==> src/rtl/cpu_trace_buffer.sv <==
// Instruction-trace capture buffer: wraps until a PC trigger plus post window, or fills once, then drains oldest-first.
// Optional macro TRACE_TIMESTAMP_EN adds a per-entry cycle timestamp and the rd_ts port.
module cpu_trace_buffer #(
  parameter int XLEN      = 32,
  parameter int DEPTH     = 16,
  parameter int POST_TRIG = 4,
  parameter int TS_W      = 16
) (
  input  logic                       CLK,
  input  logic                       RST_n,
  input  logic                       arm,
  input  logic                       mode,
  input  logic                       trig_en,
  input  logic [XLEN-1:0]            trig_pc,
  input  logic                       cap_valid,
  input  logic [XLEN-1:0]            cap_pc,
  input  logic [31:0]                cap_instr,
  input  logic                       cap_branch,
  input  logic                       cap_zero,
  output logic [1:0]                 state,
  output logic                       triggered,
  output logic [$clog2(DEPTH):0]     entries,
  output logic                       rd_valid,
  input  logic                       rd_ready,
  output logic [XLEN-1:0]            rd_pc,
  output logic [31:0]                rd_instr,
  output logic                       rd_branch,
  output logic                       rd_zero,
`ifdef TRACE_TIMESTAMP_EN
  output logic [TS_W-1:0]            rd_ts,
`endif
  output logic                       rd_last
);

  localparam int AW = $clog2(DEPTH);
  localparam int CW = AW + 1;
  localparam logic [CW-1:0] FULL      = CW'(DEPTH);
  localparam logic [AW-1:0] POST_INIT = AW'(POST_TRIG);

  if (DEPTH < 2 || (DEPTH & (DEPTH - 1)) != 0 || POST_TRIG < 0 || POST_TRIG >= DEPTH || TS_W < 1)
  begin : g_param_check
    $error("cpu_trace_buffer: illegal parameter combination");
  end

  typedef enum logic [1:0] {
    S_IDLE  = 2'd0,
    S_ARMED = 2'd1,
    S_POST  = 2'd2,
    S_DONE  = 2'd3
  } state_t;

  state_t          r_state;
  logic [AW-1:0]   r_wr_ptr;
  logic [AW-1:0]   r_head;
  logic [AW-1:0]   r_post_cnt;
  logic [CW-1:0]   r_count;
  logic            r_triggered;
  logic            r_mode;
  logic            r_trig_en;
  logic [XLEN-1:0] r_trig_pc;

  logic [XLEN-1:0] r_mem_pc     [DEPTH];
  logic [31:0]     r_mem_instr  [DEPTH];
  logic            r_mem_branch [DEPTH];
  logic            r_mem_zero   [DEPTH];

  logic            w_capture;
  logic            w_hit;
  logic            w_valid;
  logic            w_xfer;
  logic [AW-1:0]   w_wr_ptr_nxt;
  logic [CW-1:0]   w_count_nxt;
  logic [AW-1:0]   w_done_head;

  assign w_capture    = !arm && cap_valid && (r_state == S_ARMED || r_state == S_POST);
  assign w_hit        = (r_state == S_ARMED) && !r_mode && r_trig_en && (cap_pc == r_trig_pc);
  assign w_valid      = (r_state == S_DONE) && (r_count != '0);
  assign w_xfer       = !arm && w_valid && rd_ready;
  assign w_wr_ptr_nxt = r_wr_ptr + 1'b1;
  assign w_count_nxt  = (r_count == FULL) ? FULL : r_count + 1'b1;
  // Once the buffer has wrapped, the oldest entry sits at the next write slot.
  assign w_done_head  = (w_count_nxt == FULL) ? w_wr_ptr_nxt : '0;

  always_ff @(posedge CLK or negedge RST_n) begin
    if (!RST_n) begin
      r_state     <= S_IDLE;
      r_wr_ptr    <= '0;
      r_head      <= '0;
      r_post_cnt  <= '0;
      r_count     <= '0;
      r_triggered <= 1'b0;
      r_mode      <= 1'b0;
      r_trig_en   <= 1'b0;
      r_trig_pc   <= '0;
    end else if (arm) begin
      r_state     <= S_ARMED;
      r_wr_ptr    <= '0;
      r_head      <= '0;
      r_post_cnt  <= '0;
      r_count     <= '0;
      r_triggered <= 1'b0;
      r_mode      <= mode;
      r_trig_en   <= trig_en;
      r_trig_pc   <= trig_pc;
    end else if (w_capture) begin
      r_wr_ptr <= w_wr_ptr_nxt;
      r_count  <= w_count_nxt;
      if (r_state == S_POST) begin
        r_post_cnt <= r_post_cnt - 1'b1;
        if (r_post_cnt == AW'(1)) begin
          r_state <= S_DONE;
          r_head  <= w_done_head;
        end
      end else if (r_mode) begin
        if (w_count_nxt == FULL) begin
          r_state <= S_DONE;
          r_head  <= w_done_head;
        end
      end else if (w_hit) begin
        r_triggered <= 1'b1;
        if (POST_TRIG == 0) begin
          r_state <= S_DONE;
          r_head  <= w_done_head;
        end else begin
          r_state    <= S_POST;
          r_post_cnt <= POST_INIT;
        end
      end
    end else if (w_xfer) begin
      r_head  <= r_head + 1'b1;
      r_count <= r_count - 1'b1;
      if (r_count == CW'(1)) begin
        r_state <= S_IDLE;
      end
    end
  end

  // Trace storage is deliberately left uncleared by reset.
  always_ff @(posedge CLK) begin
    if (w_capture) begin
      r_mem_pc[r_wr_ptr]     <= cap_pc;
      r_mem_instr[r_wr_ptr]  <= cap_instr;
      r_mem_branch[r_wr_ptr] <= cap_branch;
      r_mem_zero[r_wr_ptr]   <= cap_zero;
    end
  end

`ifdef TRACE_TIMESTAMP_EN
  logic [TS_W-1:0] r_ts;
  logic [TS_W-1:0] r_mem_ts [DEPTH];

  always_ff @(posedge CLK or negedge RST_n) begin
    if (!RST_n) begin
      r_ts <= '0;
    end else if (arm) begin
      r_ts <= '0;
    end else begin
      r_ts <= r_ts + 1'b1;
    end
  end

  always_ff @(posedge CLK) begin
    if (w_capture) begin
      r_mem_ts[r_wr_ptr] <= r_ts;
    end
  end

  assign rd_ts = w_valid ? r_mem_ts[r_head] : '0;
`endif

  assign state     = r_state;
  assign triggered = r_triggered;
  assign entries   = r_count;
  assign rd_valid  = w_valid;
  assign rd_last   = w_valid && (r_count == CW'(1));
  assign rd_pc     = w_valid ? r_mem_pc[r_head]     : '0;
  assign rd_instr  = w_valid ? r_mem_instr[r_head]  : '0;
  assign rd_branch = w_valid ? r_mem_branch[r_head] : 1'b0;
  assign rd_zero   = w_valid ? r_mem_zero[r_head]   : 1'b0;

endmodule

==> config.mk <==
export PLATFORM = ihp-sg13g2
export DESIGN_NAME = cpu_trace_buffer
export DESIGN_NICKNAME = d
export VERILOG_FILES = /design/src/rtl/cpu_trace_buffer.sv
export SDC_FILE = /design/constraint.sdc
export NUM_CORES = 1
export LEC_CHECK = 0
export BUFFER_PORTS_ARGS = -buffer_cell sg13g2_buf_2
export CAP_MARGIN = 25
export CELL_PAD_IN_SITES_DETAIL_PLACEMENT = 1
export CELL_PAD_IN_SITES_GLOBAL_PLACEMENT = 1
export CORE_ASPECT_RATIO = 2
export CORE_UTILIZATION = 40
export CTS_CLUSTER_SIZE = 5
export DETAILED_ROUTE_END_ITERATION = 7
export GPL_TIMING_DRIVEN = 0
export PLACE_DENSITY_LB_ADDON = 0.1
export SLEW_MARGIN = 25
export SYNTH_ARGS = -nofsm -noshare
export SYNTH_HDL_FRONTEND = slang
export SYNTH_SLANG_ARGS = --single-unit
==> constraint.sdc <==
create_clock -name CLK -period 1.99 [get_ports CLK]
set_input_delay 0.199 -clock CLK [delete_from_list [all_inputs] [get_ports CLK]]
set_output_delay 0.199 -clock CLK [all_outputs]
set_load 0.01 [all_outputs]
==> results of run 1 <==
[Yosys cell counts]
| cell type | number |
|---|---|
| a21o_1 | 3 |
| a21oi_1 | 17 |
| a221oi_1 | 2 |
| a22oi_1 | 7 |
| and2_1 | 73 |
| and3_1 | 1 |
| and4_1 | 1 |
| buf_1 | 204 |
| buf_16 | 21 |
| buf_2 | 51 |
| buf_4 | 31 |
| buf_8 | 71 |
| dfrbpq_1 | 1110 |
| inv_1 | 9 |
| mux2_1 | 1092 |
| mux4_1 | 330 |
| nand2_1 | 17 |
| nand2_2 | 1 |
| nand2b_1 | 10 |
| nand3_1 | 13 |
| nand3b_1 | 3 |
| nand4_1 | 13 |
| nor2_1 | 27 |
| nor2_2 | 3 |
| nor2b_1 | 4 |
| nor3_1 | 6 |
| nor3_2 | 2 |
| nor4_1 | 4 |
| nor4_2 | 1 |
| o21ai_1 | 16 |
| or2_1 | 2 |
| or3_1 | 2 |
| tiehi | 1 |
| xnor2_1 | 39 |
| xor2_1 | 4 |
[sequential cells by signal, indices dropped and copies added, names as in the netlist]
| signal | count |
|---|---|
| triggered | 1 |
| r_post_cnt | 4 |
| r_mem_pc | 512 |
| r_trig_pc | 32 |
| r_wr_ptr | 4 |
| r_mem_instr | 512 |
| r_head | 4 |
| r_mem_branch | 16 |
| r_mem_zero | 16 |
| r_mode | 1 |
| state | 2 |
| r_trig_en | 1 |
| entries | 5 |
[layout by cell type, fill, tap and decap left out, types with 2 or more instances in the layout]
| cell type | n |
|---|---|
| or2_1 | 2 |
| o21ai_1 | 16 |
| buf_16 | 357 |
| or3_1 | 2 |
| nand4_1 | 13 |
| and2_1 | 49 |
| nor3_1 | 5 |
| mux4_1 | 330 |
| dlygate4sd3_1 | 90 |
| nand3_1 | 13 |
| a22oi_1 | 7 |
| nand3b_1 | 3 |
| buf_1 | 256 |
| a221oi_1 | 2 |
| nand2b_1 | 10 |
| a21o_1 | 3 |
| nand2_1 | 17 |
| a21oi_1 | 16 |
| mux2_1 | 1092 |
| buf_2 | 203 |
| dfrbpq_2 | 8 |
| and2_2 | 24 |
| xnor2_1 | 39 |
| nor2b_1 | 4 |
| nor4_1 | 4 |
| tiehi | 1056 |
| dfrbpq_1 | 1102 |
| buf_8 | 182 |
| nor2_1 | 27 |
| nor3_2 | 3 |
| xor2_1 | 4 |
| buf_4 | 85 |
| inv_1 | 8 |
| nor2_2 | 3 |
[per-stage QoR]
step,total power [W],hold WS (ps),cells,utilization [%]
2_1_floorplan,0.04526,293.1,4246,-
3_3_place_gp,0.04897,285.2,4359,43.98
3_5_place_dp,0.04967,287.9,4634,44.83
4_1_cts,0.08020,3.172,5011,52.20
5_1_grt,0.08292,4.957,5042,52.89
6_report,0.08083,129.5,5042,52.89
[where the power goes]
| part | total (W) | internal, W | switching (W) |
|---|---|---|---|
| sequential | 0.0342 | 0.0334 | 0.000802 |
| clock | 0.0283 | 0.0199 | 0.00843 |
| combinational | 0.0184 | 0.0117 | 0.00667 |
[metal layers]
metal	up-vias	wire, um
Metal5	-	0
Metal4	0	4525
Metal3	439	88400
Metal2	15530	147100
Metal1	15800	-
[worst register-to-register path, stage delays in order (launching register included)]
cell      delay [ps]
dfrbpq_2         190
buf_8             70
buf_8             70
xor2_1           120
buf_2            110
nand2_2           70
nor3_2           130
nand3_1          140
buf_2            130
buf_8            110
buf_8            140
buf_8            110
buf_2            200
mux2_1           180
[final cells by class]
class | instances | area, um2
Antenna cell | 1 | 5.443
Buffer | 371 | 6236
Clock buffer | 273 | 12380
Fill cell | 13020 | 110600
Inverter | 9 | 50.80
Multi-Input combinational cell | 1693 | 35180
Sequential cell | 1110 | 54390
Tie cell | 1056 | 7664
Timing Repair Buffer | 529 | 8270
[timing repair]
item                                     CTS  global route
pin swaps                                  8             8
gates cloned                               0             0
resized for setup                        556           124
endpoints found under the setup margin  1048           631
hold buffers                              85             5
endpoints found under the hold margin    322            12
setup buffers                             25            26
[cells by family after synthesis]
family          share of synthesized area (%)
compound gates                         0.4678
xor+xnor                               0.6599
other cells                          0.007673
flops                                   57.49
buf+inv                                 5.360
simple gates                            1.769
mux                                     34.24
[how the worst min path moves through the flow]
stage	start	endpoint	slack (ps)	depth (start not counted)
CTS	cap_instr[20]	r_mem_instr[1][20]	3	2
global placement	triggered	triggered	290	2
detailed placement	triggered	triggered	290	2
finish	cap_pc[3]	r_mem_pc[2][3]	130	2
floorplan	triggered	triggered	290	2
global route	cap_pc[16]	r_mem_pc[2][16]	5	2
==> metrics.md, run 1 <==
| Metric | Value |
|---|---|
| Synth area leaders | `dfrbpq_1 (57%), mux2_1 (21%), mux4_1 (13%)` |
| Fin. max-slew vios | `0` |
| Mapped Avg Cell Area | `29.64 um2` |
| Max-slew headroom | `80.89%` |
| Fin area | `between 0.1 and 0.15 mm2` |
| Drt wl/cell | `about 48 um` |
| Fraction of layout cells with a size suffix above 1 | `between 10% and 20%` |
| Vias/cell | `6.300` |
| Hold/Removal Path Class | `in2reg` |
| CP Max Fanout | `8` |
| Worst-Margin Slew | `around 480 ps` |
| Final Skew | `between 15 and 20 ps` |
| Worst path depth | `8` |
| TritonRoute pass-1 iters | `5` |
| Pins over their fanout limit | `2` |
| Metal4 Use GR | `less than 1%` |
| Placed Area | `0.1053 mm2` |
| Kind of critical path | `reg2out` |
| Critical path origin | `r_head[0]` |
| CP Cell Sequence | `buf_16 > buf_16 > buf_2 > buf_8 > mux4_1 > mux4_1 > and2_1 > buf_2` |
| Vias in the first global route | `roughly 34000` |
| Power Dens Cells | `about 650 mW/mm2` |
| I/O Pins | `approximately 180` |
| DP Worst Slack | `-1196 ps` |
| GRT Metal3 Usage | `14.95%` |
| Yosys top cell area share | `57.49%` |
| Core Box Area | `approximately 0.23 mm2` |
| # clock sinks | `between 1000 and 1500` |
| CTS clk-pin slew, worst paths | `20 ps` |
| Status | `finished with violations` |
| Synth warnings | `1` |
| Slowest cell on the critical path | `mux4_1` |
| GRT overflow | `0` |
| RePlAce Congestion | `around 0.48` |
| CP Buf/Inv Count | `5` |
| First-pass GRT wire length | `329600 um` |
| R2r startpoint | `state[0]` |
| Worst R2R Setup Slack | `~90 ps` |
| Clock latency on the worst-skew pair | `450 ps` |
| RSZ-0062 raised after global routing | `yes` |
| Yosys cell types | `35` |
| Pleak | `between 7000 and 8000 nW` |
| DRT iter0 DRCs | `roughly 1700` |
| Hold Vio Cnt, Final | `0` |
| Critical path endpoint | `rd_instr[27]` |
| Inserted Clock Buffers | `~270` |
| DP HPWL | `about 180000 um` |
| Max_cap viols | `0` |
| CTS H-tree lvls | `5` |
| Worst setup margin | `-1.749 ps` |
| GR Util All Layers | `11.22%` |
| CTS tree | `built` |
| Antenna violations before repair | `5` |
| Tmin final | `1992 ps` |
| Residual DRC count | `0` |
| P&R area growth vs syn | `31.30%` |
| Port Buffers | `roughly 110` |
| Metal2 Use GR | `31.16%` |
| Tap Cells | `0` |
| Worst setup EP type | `output port` |
| FMAX | `around 500 MHz` |
| Failing checks | `max-fanout violations, negative setup slack` |
| Period utilization | `100.1%` |
| Die Y | `just over 700 um` |
| DIE AREA | `roughly 0.27 mm2` |
| Synth Cell Area | `0.09458 mm2` |
| Top delay family on crit path | `buffers and inverters` |
| Die X | `378.8 um` |
| Post-Syn Instances | `3191` |
| Setup TNS | `-1.749 ps` |
| Arr. time, crit path | `around 1800 ps` |
| Busiest grt layer | `Metal2` |
| Register area share after synthesis | `a little under three fifths` |
| Worst r2r path cells | `13` |
| CTS root buf | `buf_16` |
| Clk buf depth | `4` |
| Max IR drop VDD | `between 0.009 and 0.01 V` |
| CP required | `approximately 1800 ps` |
| Routed WL | `240100 um` |
| Initial core utilization | `between 40% and 50%` |
| FF-to-FF End | `r_mem_pc[3][15]` |
| Largest net degree at the start of global routing | `17` |
| Startpoint Class | `flop` |
| Antenna Nets Post-Route | `0` |
| Slowest stage delay, CP | `about 250 ps` |
| Vias | `approximately 32000` |
| Net count, final | `~5100` |
| Num rows | `181` |
| Area leader, netlist | `dfrbpq_1` |
| # setup viols final | `1` |
| Seq cells post-synth | `between 1000 and 1500` |
No activity file was read; power rests on OpenSTA's default activity.
==> inputs of run 2 (changes only) <==
- BUFFER_PORTS_ARGS: -buffer_cell sg13g2_buf_2 -> -buffer_cell sg13g2_buf_4
- SKIP_CTS_REPAIR_TIMING: not set -> 1
==> metrics.md, run 2 (synthesized netlist as in run 1, its figures left out) <==
| Metric | Value |
|---|---|
| Status | `finished with violations` |
| Failing checks | `max-fanout violations, negative setup slack` |
| CTS tree | `built` |
| Initial core utilization | `40.28% (unchanged)` |
| RePlAce Congestion | `0.4722 (-0.59%)` |
| CP Cell Sequence | `buf_8 > buf_8 > xor2_1 > buf_2 > nand2_2 > nor3_2 > buf_1 > nand3_1 > buf_2 > buf_8 > buf_8 > buf_8 > buf_2 > mux2_1` |
| Largest net degree at the start of global routing | `17 (unchanged)` |
| Fraction of layout cells with a size suffix above 1 | `17.08% (-0.16 points)` |
| Most frequent cells in the layout | `dfrbpq_1 (1102), mux2_1 (1092), tiehi (1056)` |
| Drt wl/cell | `47.51 um (-0.21%)` |
| Max_cap viols | `0 (unchanged)` |
| DRT iter0 DRCs | `1705 (+0.059%)` |
| Worst-Margin Slew | `552.7 ps (+73.64 ps)` |
| Residual DRC count | `0 (unchanged)` |
| Antenna violations before repair | `6 (+1)` |
| Top cell by count, worst path | `buf_8` |
| PnR Total Power | `0.08090 W (about the same)` |
| Metal4 wire len | `5694 um (+26%)` |
| CP required | `2300 ps (+510 ps)` |
| Slowest cell on the critical path | `dfrbpq_2` |
| Pins over their fanout limit | `1 (-1)` |
| Largest regs | `r_mem_instr (512), r_mem_pc (512), r_trig_pc (32)` |
| Startpoint Class | `flop` |
| Slowest stage delay, CP | `190 ps (-60 ps)` |
| DIE AREA | `0.2738 mm2 (unchanged)` |
| CTS root buf | `buf_16` |
| Antenna Nets Post-Route | `0 (unchanged)` |
| # setup viols final | `8 (+7)` |
| Hold/Removal Path Class | `in2reg` |
| Vias | `31720 (-0.14%)` |
| Net count, final | `5163 (+0.33%)` |
| P&R area growth vs syn | `32.07%` |
| Fin. max-slew vios | `0 (unchanged)` |
| Arr. time, crit path | `2340 ps (+550 ps)` |
| Worst setup margin | `-41.64 ps (-39.89 ps)` |
| Tap Cells | `0 (unchanged)` |
| Core Box Area | `0.2348 mm2 (unchanged)` |
| Port Buffers | `113 (unchanged)` |
| Routed WL | `240300 um (+0.10%)` |
| Pleak | `7643 nW (-0.48%)` |
| Number of diodes | `0 (-1)` |
| Clk buf depth | `4 (unchanged)` |
| DP HPWL | `185900 um (+0.55%)` |
| CTS clk-pin slew, worst paths | `20 ps (about the same)` |
| Fin area | `0.1249 mm2 (+0.59%)` |
| Clock latency on the worst-skew pair | `440 ps (about the same)` |
| Die X | `378.8 um (unchanged)` |
| TritonRoute pass-1 iters | `5 (unchanged)` |
| Vias/cell | `6.272 (-0.45%)` |
| Max IR drop VDD | `0.01434 V (+54%)` |
| I/O Pins | `181 (unchanged)` |
| # clock sinks | `1110 (unchanged)` |
| GRT overflow | `0 (unchanged)` |
| Final core occ | `53.20% (+0.31 points)` |
| CP Max Fanout | `8 (unchanged)` |
| Power Dens Cells | `647.6 mW/mm2 (-0.50%)` |
| Num rows | `181 (unchanged)` |
| Most common cell after layout, fill and taps aside | `dfrbpq_1` |
| Die Y | `722.7 um (unchanged)` |
| Tmin final | `2032 ps (+39.89 ps)` |
| FMAX | `492.2 MHz (-2.0%)` |
| Kind of critical path | `reg2reg` |
| Worst setup EP type | `flop` |
| CTS H-tree lvls | `5 (unchanged)` |
| RSZ-0062 raised after global routing | `yes` |
| Period utilization | `102.1% (+2.0 points)` |
| Placed Area | `0.1059 mm2 (+0.58%)` |
| Max-slew headroom | `77.96% (-2.9 points)` |
| Metal3 WL | `88000 um (-0.45%)` |
| Final Skew | `22.20 ps (+6.864 ps)` |
| Hold Vio Cnt, Final | `0 (unchanged)` |
| First-pass GRT wire length | `326800 um (-0.85%)` |
| GR Util All Layers | `11.14% (-0.078 points)` |
| Vias in the first global route | `33550 (-1.8%)` |
| DRT Metal2 WL | `146600 um (-0.36%)` |
| DP Worst Slack | `-1198 ps (-2.170 ps)` |
| Inserted Clock Buffers | `271 (unchanged)` |
-- run 2: cell count changes in the layout (fill, tap and decap cells not counted), sizes merged --
| cell | before | now |
|---|---|---|
| antennanp | 1 | 0 |
| buf | 1083 | 1101 |
| dlygate4sd3 | 90 | 89 |
-- run 2: stage by stage --
stage          hold slack (ps)  TNS [ps]  cells
6_report                 119.4    -247.5   5058
5_1_grt                  4.562    -11030   5058
4_1_cts                 -254.1   -583020   4907
3_5_place_dp             297.0   -570270   4634
3_3_place_gp             288.4    -19300   4359
2_1_floorplan            293.1         0   4246
-- run 2: report_power, final --
part	internal, W	total (W)	switching, W
clock	0.0199	0.0283	0.00838
sequential	0.0334	0.0341	0.000790
combinational	0.0118	0.0185	0.00670
-- run 2: critical path, delay by kind of cell (launching register included) --
kind / cells / cell delay [ps]
DFF: 1 / 190
buffers and inverters: 9 / 1030
xor gates and xnor gates: 1 / 100
and+or+nand+nor: 3 / 410
muxes: 1 / 170
-- run 2: area by class of cell --
type	count	area, um2
buffer	371	6434
clock buffer	273	12380
fill	13020	109900
multi-input combinational	1693	35170
timing repair buffer	546	8823
inverter	9	50.80
tie	1056	7664
sequential	1110	54390
-- run 2: final timing paths --
| check | start | cells past startpoint | to | slack, ps |
|---|---|---|---|---|
| hold reg to reg | triggered | 2 | triggered | 310 |
| setup reg to reg | state[0] | 14 | r_mem_pc[3][24] | -40 |
| max in group asynchronous | RST_n | 5 | r_trig_pc[12] | 830 |
| setup / recovery | state[0] | 14 | r_mem_pc[3][24] | -40 |
| min in group asynchronous | RST_n | 2 | r_trig_pc[4] | 240 |
| hold / removal | cap_pc[8] | 2 | r_mem_pc[3][8] | 120 |
-- run 2: routing by layer --
| metal | vias to the layer above | global-route usage [%] | share of wire [%] |
|---|---|---|---|
| Metal4 | 0 | 0.2187 | 2.4 |
| Metal2 | 15490 | 30.89 | 61 |
| Metal1 | 15810 | - | - |
| Metal3 | 422 | 14.90 | 37 |
| Metal5 | - | 0 | 0 |
